==> config.mk <==
export PLATFORM = asap7
export DESIGN_NAME = uart_alu_ctrl
export DESIGN_NICKNAME = d
export VERILOG_FILES = /design/src/rtl/uart_alu_pkg.sv /design/src/rtl/uart_alu_ctrl_tick_timeout.sv /design/src/rtl/uart_alu_ctrl.sv
export SDC_FILE = /design/constraint.sdc
export NUM_CORES = 1
export LEC_CHECK = 0
export BUFFER_PORTS_ARGS = -buffer_cell BUFx2_ASAP7_75t_R
export CORE_ASPECT_RATIO = 0.75
export CORE_UTILIZATION = 45
export CORNER = BC
export DETAILED_ROUTE_END_ITERATION = 10
export PLACE_DENSITY = 0.69
export SLEW_MARGIN = 20
export SYNTH_ARGS = -nofsm -noshare
export SYNTH_HDL_FRONTEND = slang
export SYNTH_SLANG_ARGS = --single-unit
export TNS_END_PERCENT = 20
==> constraint.sdc <==
# times in ps, capacitances in fF
create_clock -name i_clk -period 260 [get_ports i_clk]
set_input_delay 13 -clock i_clk [delete_from_list [all_inputs] [get_ports i_clk]]
set_output_delay 13 -clock i_clk [all_outputs]
set_load 0.5 [all_outputs]
==> src/rtl/uart_alu_pkg.sv <==
// rtl/uart_alu_pkg.sv - shared state encoding and defaults for the UART/ALU command sequencer
package uart_alu_pkg;

  localparam int NB_STATE              = 3;
  localparam int DEFAULT_TIMEOUT_TICKS = 640;

  typedef enum logic [NB_STATE-1:0] {
    ST_WAIT_A  = 3'd0,
    ST_WAIT_B  = 3'd1,
    ST_WAIT_OP = 3'd2,
    ST_SEND    = 3'd3,
    ST_WAIT_TX = 3'd4
  } state_t;

endpackage

==> src/rtl/uart_alu_ctrl_tick_timeout.sv <==
// rtl/uart_alu_ctrl_tick_timeout.sv - inter-byte tick counter with clear, enable and expire pulse
module tick_timeout #(
  parameter int TICKS = 640
) (
  input  logic i_clk,
  input  logic i_reset,
  input  logic i_tick,
  input  logic i_clear,
  input  logic i_enable,
  output logic o_expire
);

  localparam int NB_CNT = $clog2(TICKS);

  logic [NB_CNT-1:0] r_count;
  logic              w_last;

  assign w_last   = (r_count == NB_CNT'(TICKS - 1));
  // a clear in the same cycle (accepted byte) wins over the expiring tick
  assign o_expire = i_enable && i_tick && w_last && !i_clear;

  always_ff @(posedge i_clk or posedge i_reset) begin
    if (i_reset) begin
      r_count <= '0;
    end else if (i_clear || o_expire) begin
      r_count <= '0;
    end else if (i_enable && i_tick) begin
      r_count <= r_count + 1'b1;
    end
  end

endmodule

==> src/rtl/uart_alu_ctrl.sv <==
// rtl/uart_alu_ctrl.sv - collects A/B/opcode bytes, drives the ALU, launches the result on the transmitter
module uart_alu_ctrl
  import uart_alu_pkg::*;
#(
  parameter int NB_DATA       = 8,
  parameter int NB_OP         = 6,
  parameter int TIMEOUT_TICKS = DEFAULT_TIMEOUT_TICKS
) (
  input  logic               i_clk,
  input  logic               i_reset,
  input  logic               i_tick,
  input  logic [NB_DATA-1:0] i_rx_data,
  input  logic               i_rx_done,
  input  logic [NB_DATA-1:0] i_alu_result,
  output logic [NB_DATA-1:0] o_alu_a,
  output logic [NB_DATA-1:0] o_alu_b,
  output logic [NB_OP-1:0]   o_alu_op,
  output logic [NB_DATA-1:0] o_tx_data,
  output logic               o_tx_start,
  input  logic               i_tx_done,
  output logic               o_timeout,
  output logic               o_overrun
);

  state_t r_state;
  state_t w_next;

  logic               w_accept;
  logic               w_overrun;
  logic               w_expire;
  logic               w_enable;
  logic               w_clear;
  logic [NB_DATA-1:0] r_alu_a;
  logic [NB_DATA-1:0] r_alu_b;
  logic [NB_OP-1:0]   r_alu_op;
  logic [NB_DATA-1:0] r_tx_data;
  logic               r_tx_start;
  logic               r_timeout;
  logic               r_overrun;

  assign w_enable = (r_state == ST_WAIT_B) || (r_state == ST_WAIT_OP);
  assign w_clear  = w_accept || (r_state == ST_WAIT_A);

  tick_timeout #(
    .TICKS(TIMEOUT_TICKS)
  ) u_tick_timeout (
    .i_clk   (i_clk),
    .i_reset (i_reset),
    .i_tick  (i_tick),
    .i_clear (w_clear),
    .i_enable(w_enable),
    .o_expire(w_expire)
  );

  always_ff @(posedge i_clk or posedge i_reset) begin
    if (i_reset) begin
      r_state <= ST_WAIT_A;
    end else begin
      r_state <= w_next;
    end
  end

  always_comb begin
    w_next    = r_state;
    w_accept  = 1'b0;
    w_overrun = 1'b0;
    case (r_state)
      ST_WAIT_A: begin
        if (i_rx_done) begin
          w_accept = 1'b1;
          w_next   = ST_WAIT_B;
        end
      end
      ST_WAIT_B: begin
        if (i_rx_done) begin
          w_accept = 1'b1;
          w_next   = ST_WAIT_OP;
        end else if (w_expire) begin
          w_next = ST_WAIT_A;
        end
      end
      ST_WAIT_OP: begin
        if (i_rx_done) begin
          w_accept = 1'b1;
          w_next   = ST_SEND;
        end else if (w_expire) begin
          w_next = ST_WAIT_A;
        end
      end
      ST_SEND: begin
        w_overrun = i_rx_done;
        w_next    = ST_WAIT_TX;
      end
      ST_WAIT_TX: begin
        w_overrun = i_rx_done;
        if (i_tx_done) begin
          w_next = ST_WAIT_A;
        end
      end
      default: w_next = ST_WAIT_A;
    endcase
  end

  // i_alu_result has settled from the operand registers by the SEND cycle
  always_ff @(posedge i_clk or posedge i_reset) begin
    if (i_reset) begin
      r_alu_a    <= '0;
      r_alu_b    <= '0;
      r_alu_op   <= '0;
      r_tx_data  <= '0;
      r_tx_start <= 1'b0;
      r_timeout  <= 1'b0;
      r_overrun  <= 1'b0;
    end else begin
      if (w_accept && (r_state == ST_WAIT_A))  r_alu_a  <= i_rx_data;
      if (w_accept && (r_state == ST_WAIT_B))  r_alu_b  <= i_rx_data;
      if (w_accept && (r_state == ST_WAIT_OP)) r_alu_op <= i_rx_data[NB_OP-1:0];
      if (r_state == ST_SEND)                  r_tx_data <= i_alu_result;
      r_tx_start <= (r_state == ST_SEND);
      r_timeout  <= w_expire;
      r_overrun  <= w_overrun;
    end
  end

  assign o_alu_a    = r_alu_a;
  assign o_alu_b    = r_alu_b;
  assign o_alu_op   = r_alu_op;
  assign o_tx_data  = r_tx_data;
  assign o_tx_start = r_tx_start;
  assign o_timeout  = r_timeout;
  assign o_overrun  = r_overrun;

endmodule
==> results.md, run 1 <==
* Synth top area share at 53.0%
* Fin. max-slew vios at 0
* Initial Util at 45.9%
* Cts repair resizes at 0
* FF-to-FF setup slack at 37 ps
* VDD IR max at 8.41 mV
* Setup CP Type: reg2reg
* Power Dens Cells at 27,400 mW/mm2
* Total core area at 71.6 um2
* Num rows at 27
* Clock sink count at 46
* Vias/cell at 5.93
* Max transition margin at 64.9%
* CP Launch Point: r_state[0]
* N_diodes at 0
* Psw at 0.397 mW
* Syn Inst Count at 223
* CP Capture Point: u_tick_timeout.r_count[7]
* CTS Buffer Depth at 2
* Reg2reg path depth at 5
* Max-cap viol count at 0
* Commonest non-fill, non-tap cell in the layout: BUFx2
* Depth of the CTS H-tree at 2
* CP startpoint kind: register
* Final Hold Viols at 0
* Area leader, netlist: DFFASRHQNx1
* Post-Syn Area at 32.9 um2
* Setup violators final at 0
* Die area at 112 um2
* Ys async rst share at 100%
* Clock Latency Late Sink at 43 ps
* Pre-Repair DR Iteration Count at 4
* Overflow after GRT at 0
* Sequential share of power at 38.3%
* HP Class: in2reg
* WL final at 643 um
* Final period utilization at 85.8%
* Peak Freq at 4.48 GHz
* Switching share of total power at 33.6%
* Worst-margin pin slew at 112 ps
* Critical path data arrival time at 252 ps
* Leak at 19.7 nW
* Util after Layout at 60.1%
* Wire length on M4 at 71 um
* Sequential fraction of the synthesis area at 53.0%
* RR Endpoint: u_tick_timeout.r_count[7]
* Largest cells by area after synthesis: DFFASRHQNx1 (53%), OA21x2 (11%), INVx1 (5.9%)
* Layout cell share with drive strength beyond 1 at 43.9%
* Root Driver: BUFx2
* Ports at 54
* Synth warnings at 1
* Clk pwr share at 14.9%
* FF+latch area at 17.4 um2
* Height of the die at 9.40 um
* Via count at 2,414
* Status: finished clean
* First-pass GRT wire length at 1050 um
* Main synth FF type: DFFASRHQNx1
* Largest net degree at the start of global routing at 47
* Internal power at 0.784 mW
* Critical-path maximum fanout at 12
* Routed WL per cell at 1.58 um
* Layout Nets at 373
* Most frequent cells in the layout: BUFx2 (87), DFFASRHQNx1 (46), TIEHIx1 (46)
* Total GRT Usage at 7.34%
* Number of global-route vias before repair at 2,260
* Wl on M2 at 248 um
* Synth cell types at 30
* Detail Route Antenna Nets at 0
* Avg Inst Size Synth at 0.147 um2
* Multi-input gate area at 12.5 um2
* Drc violations at 0
* Placer Congestion at 0.518
* RSZ-0062 raised after global routing: no
* CTS clk-pin slew, worst paths at 32 ps
* Area growth syn-to-layout at 31.0%
* CTS Buf Count at 5
* M3 wire length at 287 um
* Port buffer count at 53
* Dpl hpwl at 453 um
* Req. time, crit path at 289 ps
* RR Startpoint: r_state[0]
* Synthesized flop and latch total at 46
* CTS tree: built
* Worst setup EP type: register
* Fillers at 367
* Die W at 11.9 um
* Clk_skew at 5.10 ps
* Setup_tns at 0 ps
* Final min period at 223 ps
* Initial drt markers at 75
* Share of total power in combinational logic at 46.9%
-- cells in the mapped netlist, types with 4 or more instances --
library cell and number:
DFFASRHQNx1 46, INVx1 44, OA21x2 34, AO21x1 18
NAND2x1 12, OR2x2 12, AND3x1 7, BUFx2 6
OAI21x1 6, OR3x1 5, OR4x1 4
-- power by group through the flow --
stage               registers [mW]  clock network (mW)  logic [mW]
floorplan                    0.439                   0       0.435
global placement             0.460                   0       0.541
detailed placement           0.461                   0       0.546
CTS                          0.452               0.177       0.557
global route                 0.458               0.185       0.585
finish                       0.452               0.175       0.554
-- how the worst min path moves through the flow --
stage	slack [ps]	endpoint	from	cells after the start
floorplan	17	r_state[2]	i_tx_done	2
global placement	30	r_state[2]	i_tx_done	3
detailed placement	30	r_state[2]	i_tx_done	3
CTS	0.6	u_tick_timeout.r_count[0]	i_tick	3
global route	3	o_tx_data[0]	i_alu_result[0]	4
finish	5	o_tx_data[6]	i_alu_result[6]	4
-- what timing repair did --
action	CTS	global route
setup buffers	0	0
hold buffers	28	1
setup endpoints to repair	0	0
endpoints found under the hold margin	35	1
-- logic make-up (layout without fill, tap and decap cells) --
| family | Yosys count | after routing | share of synthesized area, % |
|---|---|---|---|
| xor gates and xnor gates | 3 | 3 | 1.51 |
| DFF | 46 | 46 | 53.0 |
| buffers and inverters | 55 | 140 | 8.74 |
| other | 1 | 46 | 0.133 |
| and+or+nand+nor | 48 | 48 | 13.2 |
| AOI/OAI and AO/OA | 70 | 70 | 23.4 |
-- stage by stage --
stage	std cells	hold WS [ps]	total power, mW	instance area [um2]	setup slack, ps
floorplan	268	17.1	0.874	34.8	85.2
global placement	370	30.2	1.00	39.8	49.7
detailed placement	370	30.5	1.01	39.8	44.4
CTS	406	0.582	1.19	43.0	39.5
global route	407	2.59	1.23	43.1	29.5
finish	407	4.73	1.18	43.1	36.8
-- per-layer routing --
metal	global-route usage [%]	part of all wire [%]
M5	2.86	5.4
M2	18.3	39
M7	0	0
M6	0	0
M4	2.20	11
M3	13.0	45
-- registers in the layout, indices dropped and copies added (netlist names) --
signal	count
o_tx_start	1
o_alu_b	8
r_state	3
o_tx_data	8
o_alu_a	8
u_tick_timeout.r_count	10
o_overrun	1
o_timeout	1
o_alu_op	6
-- critical path, cell delays in order, from the launching register on --
cell and delay, ps:
DFFASRHQNx1 65, BUFx3 31, OAI22x1 17, AOI211x1 43
NAND2x1 28, OA211x2 25
-- area by class of cell --
type	count	area share, %
clock buffer	7	1.93
tie	46	4.67
inverter	46	4.77
tap	54	3.65
multi-input combinational	121	29.1
clock inverter	1	0.745
timing repair buffer	86	14.7
sequential	46	40.5
(Power assumes the default switching activity.)
==> inputs of run 2 (changes only) <==
--- a/config.mk
+++ b/config.mk
@@ -10,7 +10,7 @@
 export CORE_UTILIZATION = 45
 export CORNER = BC
 export DETAILED_ROUTE_END_ITERATION = 10
-export PLACE_DENSITY = 0.69
+export PLACE_DENSITY_LB_ADDON = 0.1
 export SLEW_MARGIN = 20
 export SYNTH_ARGS = -nofsm -noshare
 export SYNTH_HDL_FRONTEND = slang
==> constraint.sdc (replaced) <==
# times in ps, capacitances in fF
create_clock -name i_clk -period 210 [get_ports i_clk]
set_input_delay 10.5 -clock i_clk [delete_from_list [all_inputs] [get_ports i_clk]]
set_output_delay 10.5 -clock i_clk [all_outputs]
set_load 0.5 [all_outputs]
==> run 2 against run 1 <==
Maximum frequency up 16%. Die area unchanged. Wire length down 2.3%. Non-clock buffer count up 7. Worst setup slack worse by 19 ps. Critical path type unchanged.
==> results.md, run 2 (synthesized netlist as in run 1, its figures left out) <==
* Req. time, crit path at 238 ps
* Num rows at 27
* Height of the die at 9.40 um
* Max reg flops at 10
* CTS clk-pin slew, worst paths at 31 ps
* Final min period at 193 ps
* Number of global-route vias before repair at 2,322
* Largest Register: u_tick_timeout.r_count
* First-pass GRT wire length at 1030 um
* Dpl cells at 377
* CTS tree: built
* Worst setup EP type: register
* Hold Worst Slack at 2.92 ps
* Setup bufs post-CTS at 0
* HP Class: in2reg
* Largest net degree at the start of global routing at 47
* Clk_skew at 4.02 ps
* Peak Freq at 5.19 GHz
* Overflow after GRT at 0
* Pre-Repair DR Iteration Count at 2
* Crit path cell chain: BUFx6f > INVx1 > OR4x1 > BUFx3 > NAND2x1 > OA21x2
* Root Driver: BUFx2
* Placement Cell Area at 40.5 um2
* Setup_tns at 0 ps
* Power Dens Cells at 34,000 mW/mm2
* Clock Latency Late Sink at 41 ps
* Layout Nets at 380
* Vias/cell at 5.99
* FF-to-FF setup slack at 17 ps
* Post-Layout Cell Count at 414
* Max-cap viol count at 0
* Initial Util at 45.9%
* N_diodes at 0
* Top delay family on crit path: flip-flops
* CTS Buffer Depth at 2
* Final period utilization at 91.7%
* Total GRT Usage at 7.16%
* Total core area at 71.6 um2
* Placer Congestion at 0.496
* Status: finished clean
* Critical-path maximum fanout at 12
* Worst-margin pin slew at 109 ps
* Setup violators final at 0
* VDD IR max at 8.96 mV
* WL final at 628 um
* Depth of the CTS H-tree at 2
* Max transition margin at 65.9%
* Detail Route Antenna Nets at 0
* Most frequent cells in the layout: BUFx2 (87), DFFASRHQNx1 (46), TIEHIx1 (46)
* CP startpoint kind: register
* Die area at 112 um2
* Dpl hpwl at 459 um
* Via count at 2,478
* Drc violations at 0
* Leak at 20.5 nW
* RSZ-0062 raised after global routing: no
* Final Hold Viols at 0
* CP peak stage delay at 70 ps
* Layout cell share with drive strength beyond 1 at 45.0%
* Routed WL per cell at 1.52 um
* Critical path data arrival time at 220 ps
* Initial drt markers at 10
* Commonest non-fill, non-tap cell in the layout: BUFx2
* Clock sink count at 46
* Area growth syn-to-layout at 32.5%
* Worst path slowest cell: DFFASRHQNx1
* Setup CP Type: reg2reg
* Die W at 11.9 um
* CTS Buf Count at 5
* Ports at 54
* Fin. max-slew vios at 0
* Post-Layout Inst Area at 43.6 um2
* CP bufs+invs at 3
* Port buffer count at 53
[run 2: cell count changes in the layout (fill, tap and decap cells not counted), sizes merged]
| cell | before | now |
|---|---|---|
| INV | 46 | 47 |
| BUF | 93 | 100 |
| CKINVDC | 1 | 0 |
[run 2: repair_timing]
item | in CTS | in global routing
hold endpoints to repair | 51 | 0
hold buffers | 29 | 0
resized for setup | 0 | 0
setup endpoints to repair | 0 | 0
[run 2: layout make-up]
| cell class | instances | area [um2] |
|---|---|---|
| Tap cell | 54 | 1.57 |
| Clock inverter | 1 | 0.0729 |
| Inverter | 46 | 2.06 |
| Multi-Input combinational cell | 121 | 12.5 |
| Sequential cell | 46 | 17.4 |
| Fill cell | 406 | 28.1 |
| Tie cell | 46 | 2.01 |
| Clock buffer | 7 | 0.831 |
| Timing Repair Buffer | 93 | 7.06 |
[run 2: metal layers]
layer | vias to the layer above | track usage (%) | part of all wire [%] | routed length, um
M7 | - | 0 | 0 | 0
M6 | 0 | 0 | 0 | 0
M5 | 0 | 2.29 | 3.8 | 24
M4 | 33 | 2.86 | 10 | 65
M3 | 151 | 13.1 | 44 | 279
M2 | 1350 | 17.1 | 41 | 259
M1 | 944 | - | - | -
[run 2: tightest hold or removal path: cells and delay by family]
kind | cells | cell delay, ps
buf+inv | 3 | 33
simple gates | 1 | 15
[run 2: path summary, 6_finish.rpt]
check	endpoint	depth (start not counted)	start
max	o_alu_op[5]	6	r_state[0]
min	o_timeout	4	i_rx_done
max reg2reg	o_alu_op[5]	6	r_state[0]
min reg2reg	u_tick_timeout.r_count[5]	1	u_tick_timeout.r_count[5]
max in group asynchronous	o_alu_a[1]	4	i_reset
min in group asynchronous	o_alu_b[6]	4	i_reset
[run 2: power breakdown]
part | leakage, nW | internal (mW) | switching (mW)
combinational | 14.5 | 0.407 | 0.314
sequential | 5.32 | 0.486 | 0.0689
clock | 0.723 | 0.0999 | 0.107
total | 20.5 | 0.993 | 0.490
[run 2: metrics by stage]
step / power (mW) / util [%] / setup slack (ps)
floorplan: 1.08 / - / 35.2
global placement: 1.27 / 56.6 / 22.6
detailed placement: 1.28 / 56.6 / 21.2
CTS: 1.49 / 60.8 / 17.9
global route: 1.54 / 60.8 / 10.1
finish: 1.48 / 60.8 / 17.5
==> inputs of run 3 (changes only) <==
--- a/config.mk
+++ b/config.mk
@@ -5,12 +5,13 @@
 export SDC_FILE = /design/constraint.sdc
 export NUM_CORES = 1
 export LEC_CHECK = 0
-export BUFFER_PORTS_ARGS = -buffer_cell BUFx2_ASAP7_75t_R
+export BUFFER_PORTS_ARGS = -buffer_cell BUFx4_ASAP7_75t_R
 export CORE_ASPECT_RATIO = 0.75
 export CORE_UTILIZATION = 45
 export CORNER = BC
 export DETAILED_ROUTE_END_ITERATION = 10
 export PLACE_DENSITY_LB_ADDON = 0.1
+export RECOVER_POWER = 25
 export SLEW_MARGIN = 20
 export SYNTH_ARGS = -nofsm -noshare
 export SYNTH_HDL_FRONTEND = slang
==> run 3 against run 2 <==
Flip-flop and latch count is the same. Maximum frequency fell by 3.6%. Combinational power increased by 11%. Non-clock buffer count shrank 2. Worst setup slack worse by 7.1 ps. Clock power is 32% lower. Cell count down 0.72%.
==> results.md, run 3 (synthesized netlist as in run 1, its figures left out) <==
* Peak Freq at 5.01 GHz
* Share of total power in combinational logic at 53.5%
* Clock sink count at 46
* Layout cell share with drive strength beyond 1 at 44.5%
* CP bufs+invs at 0
* Port buffer count at 53
* CTS Buffer Depth at 2
* Setup_tns at 0 ps
* Setup CP Type: reg2reg
* Req. time, crit path at 236 ps
* Setup violators final at 0
* CTS tree: built
* Worst setup EP type: register
* Critical path data arrival time at 226 ps
* Via count at 2,444
* CTS clk-pin slew, worst paths at 28 ps
* Dpl hpwl at 451 um
* Worst-margin pin slew at 160 ps
* Max-cap viol count at 0
* Ports at 54
* Routed WL per cell at 1.52 um
* Num rows at 27
* Total core area at 71.6 um2
* CTS Buf Count at 5
* Wire length on M4 at 75 um
* Setup WS pre-CTS at 9.63 ps
* Cts repair resizes at 0
* Pre-Repair DR Iteration Count at 4
* Leak at 21.9 nW
* Overflow after GRT at 0
* Final period utilization at 95.1%
* Number of global-route vias before repair at 2,263
* Fin. max-slew vios at 0
* Final Hold Viols at 0
* Placer Congestion at 0.503
* Crit path setup slack, layout at 10.4 ps
* Internal power at 1.02 mW
* Clk pwr share at 9.5%
* VDD IR max at 9.49 mV
* Power consumption at 1.50 mW
* Depth of the CTS H-tree at 2
* Wl on M2 at 244 um
* M3 wire length at 281 um
* Commonest non-fill, non-tap cell in the layout: BUFx4
* Final min period at 200 ps
* Initial drt markers at 67
* Switching share of total power at 32.0%
* Die area at 112 um2
* Psw at 0.479 mW
* Worst path slowest cell: DFFASRHQNx1
* Drc violations at 0
* CP peak stage delay at 68 ps
* Critical-path maximum fanout at 7
* CP startpoint kind: register
* Root Driver: BUFx2
* Most frequent cells in the layout: BUFx4 (53), DFFASRHQNx1 (46), TIEHIx1 (46)
* Die W at 11.9 um
* Initial Util at 45.9%
* First-pass GRT wire length at 1010 um
* Largest net degree at the start of global routing at 47
* Max reg flops at 10
* Power Dens Cells at 33,600 mW/mm2
* WL final at 625 um
* Clock Latency Late Sink at 39 ps
* Max transition margin at 49.9%
* Detail Route Antenna Nets at 0
* Top delay family on crit path: compound AO/OA/AOI/OAI gates
* Total GRT Usage at 7.00%
* Status: finished clean
* Area growth syn-to-layout at 35.5%
* Clk_skew at 3.02 ps
* Layout Nets at 378
* Vias/cell at 5.95
* HP Class: in2reg
* Height of the die at 9.40 um
* Crit path cell chain: OAI22x1 > AOI211x1 > NAND2x1 > OA211x2
* Largest Register: u_tick_timeout.r_count
* Sequential share of power at 37.0%
* N_diodes at 0
* RSZ-0062 raised after global routing: no
[run 3: cell types whose count changed in the layout (fill, tap and decap cells not counted), sizes merged]
cell  change
INV       -1
BUF       -2
[run 3: power groups by stage]
stage	clock network [mW]	logic [mW]	registers [mW]
after floorplan	0	0.539	0.544
after global placement	0	0.769	0.570
after detailed placement	0	0.773	0.571
after CTS	0.143	0.783	0.561
after global routing	0.151	0.838	0.560
final	0.141	0.800	0.554
[run 3: layout make-up]
class / count / area (um2)
fill: 393 / 27.1
sequential: 46 / 17.4
multi-input combinational: 121 / 12.5
tie: 46 / 2.01
clock buffer: 7 / 0.510
timing repair buffer: 91 / 8.43
inverter: 46 / 2.06
tap: 54 / 1.57
[run 3: repair_timing]
item	4_1_cts	5_1_grt
setup endpoints to repair	0	1
setup buffers	0	2
hold buffers	19	9
endpoints found under the hold margin	33	26
[run 3: worst paths after layout]
| check | depth (start not counted) | slack (ps) | endpoint | start |
|---|---|---|---|---|
| worst max-delay path | 4 | 10 | u_tick_timeout.r_count[8] | r_state[0] |
| worst min-delay path | 3 | 3 | u_tick_timeout.r_count[0] | i_tick |
| worst max register to register | 4 | 10 | u_tick_timeout.r_count[8] | r_state[0] |
| worst min register to register | 1 | 45 | u_tick_timeout.r_count[5] | u_tick_timeout.r_count[5] |
| max in group asynchronous | 4 | 144 | o_alu_a[4] | i_reset |
| min in group asynchronous | 4 | 25 | o_alu_b[6] | i_reset |
[run 3: worst reg2reg max path, delay by kind of cell (launching register included)]
kind	cells	stage delay, ps
flops	1	68
simple gates	1	30
compound gates	3	90
[run 3: layer usage]
layer	global-route usage, %	vias to the layer above	part of all wire, %
M5	2.29	0	3.7
M2	17.1	1326	39
M3	12.6	150	45
M7	0	-	0
M1	-	938	-
M6	0	0	0
M4	2.67	30	12
[run 3: through the flow]
step,instances,utilization (%),hold WS (ps),area [um2]
global placement,374,58.3,31.5,41.8
detailed placement,374,58.3,31.8,41.8
finish,411,62.2,2.99,44.5
CTS,400,60.9,0.326,43.7
floorplan,268,-,14.6,34.8
global route,411,62.2,1.62,44.5
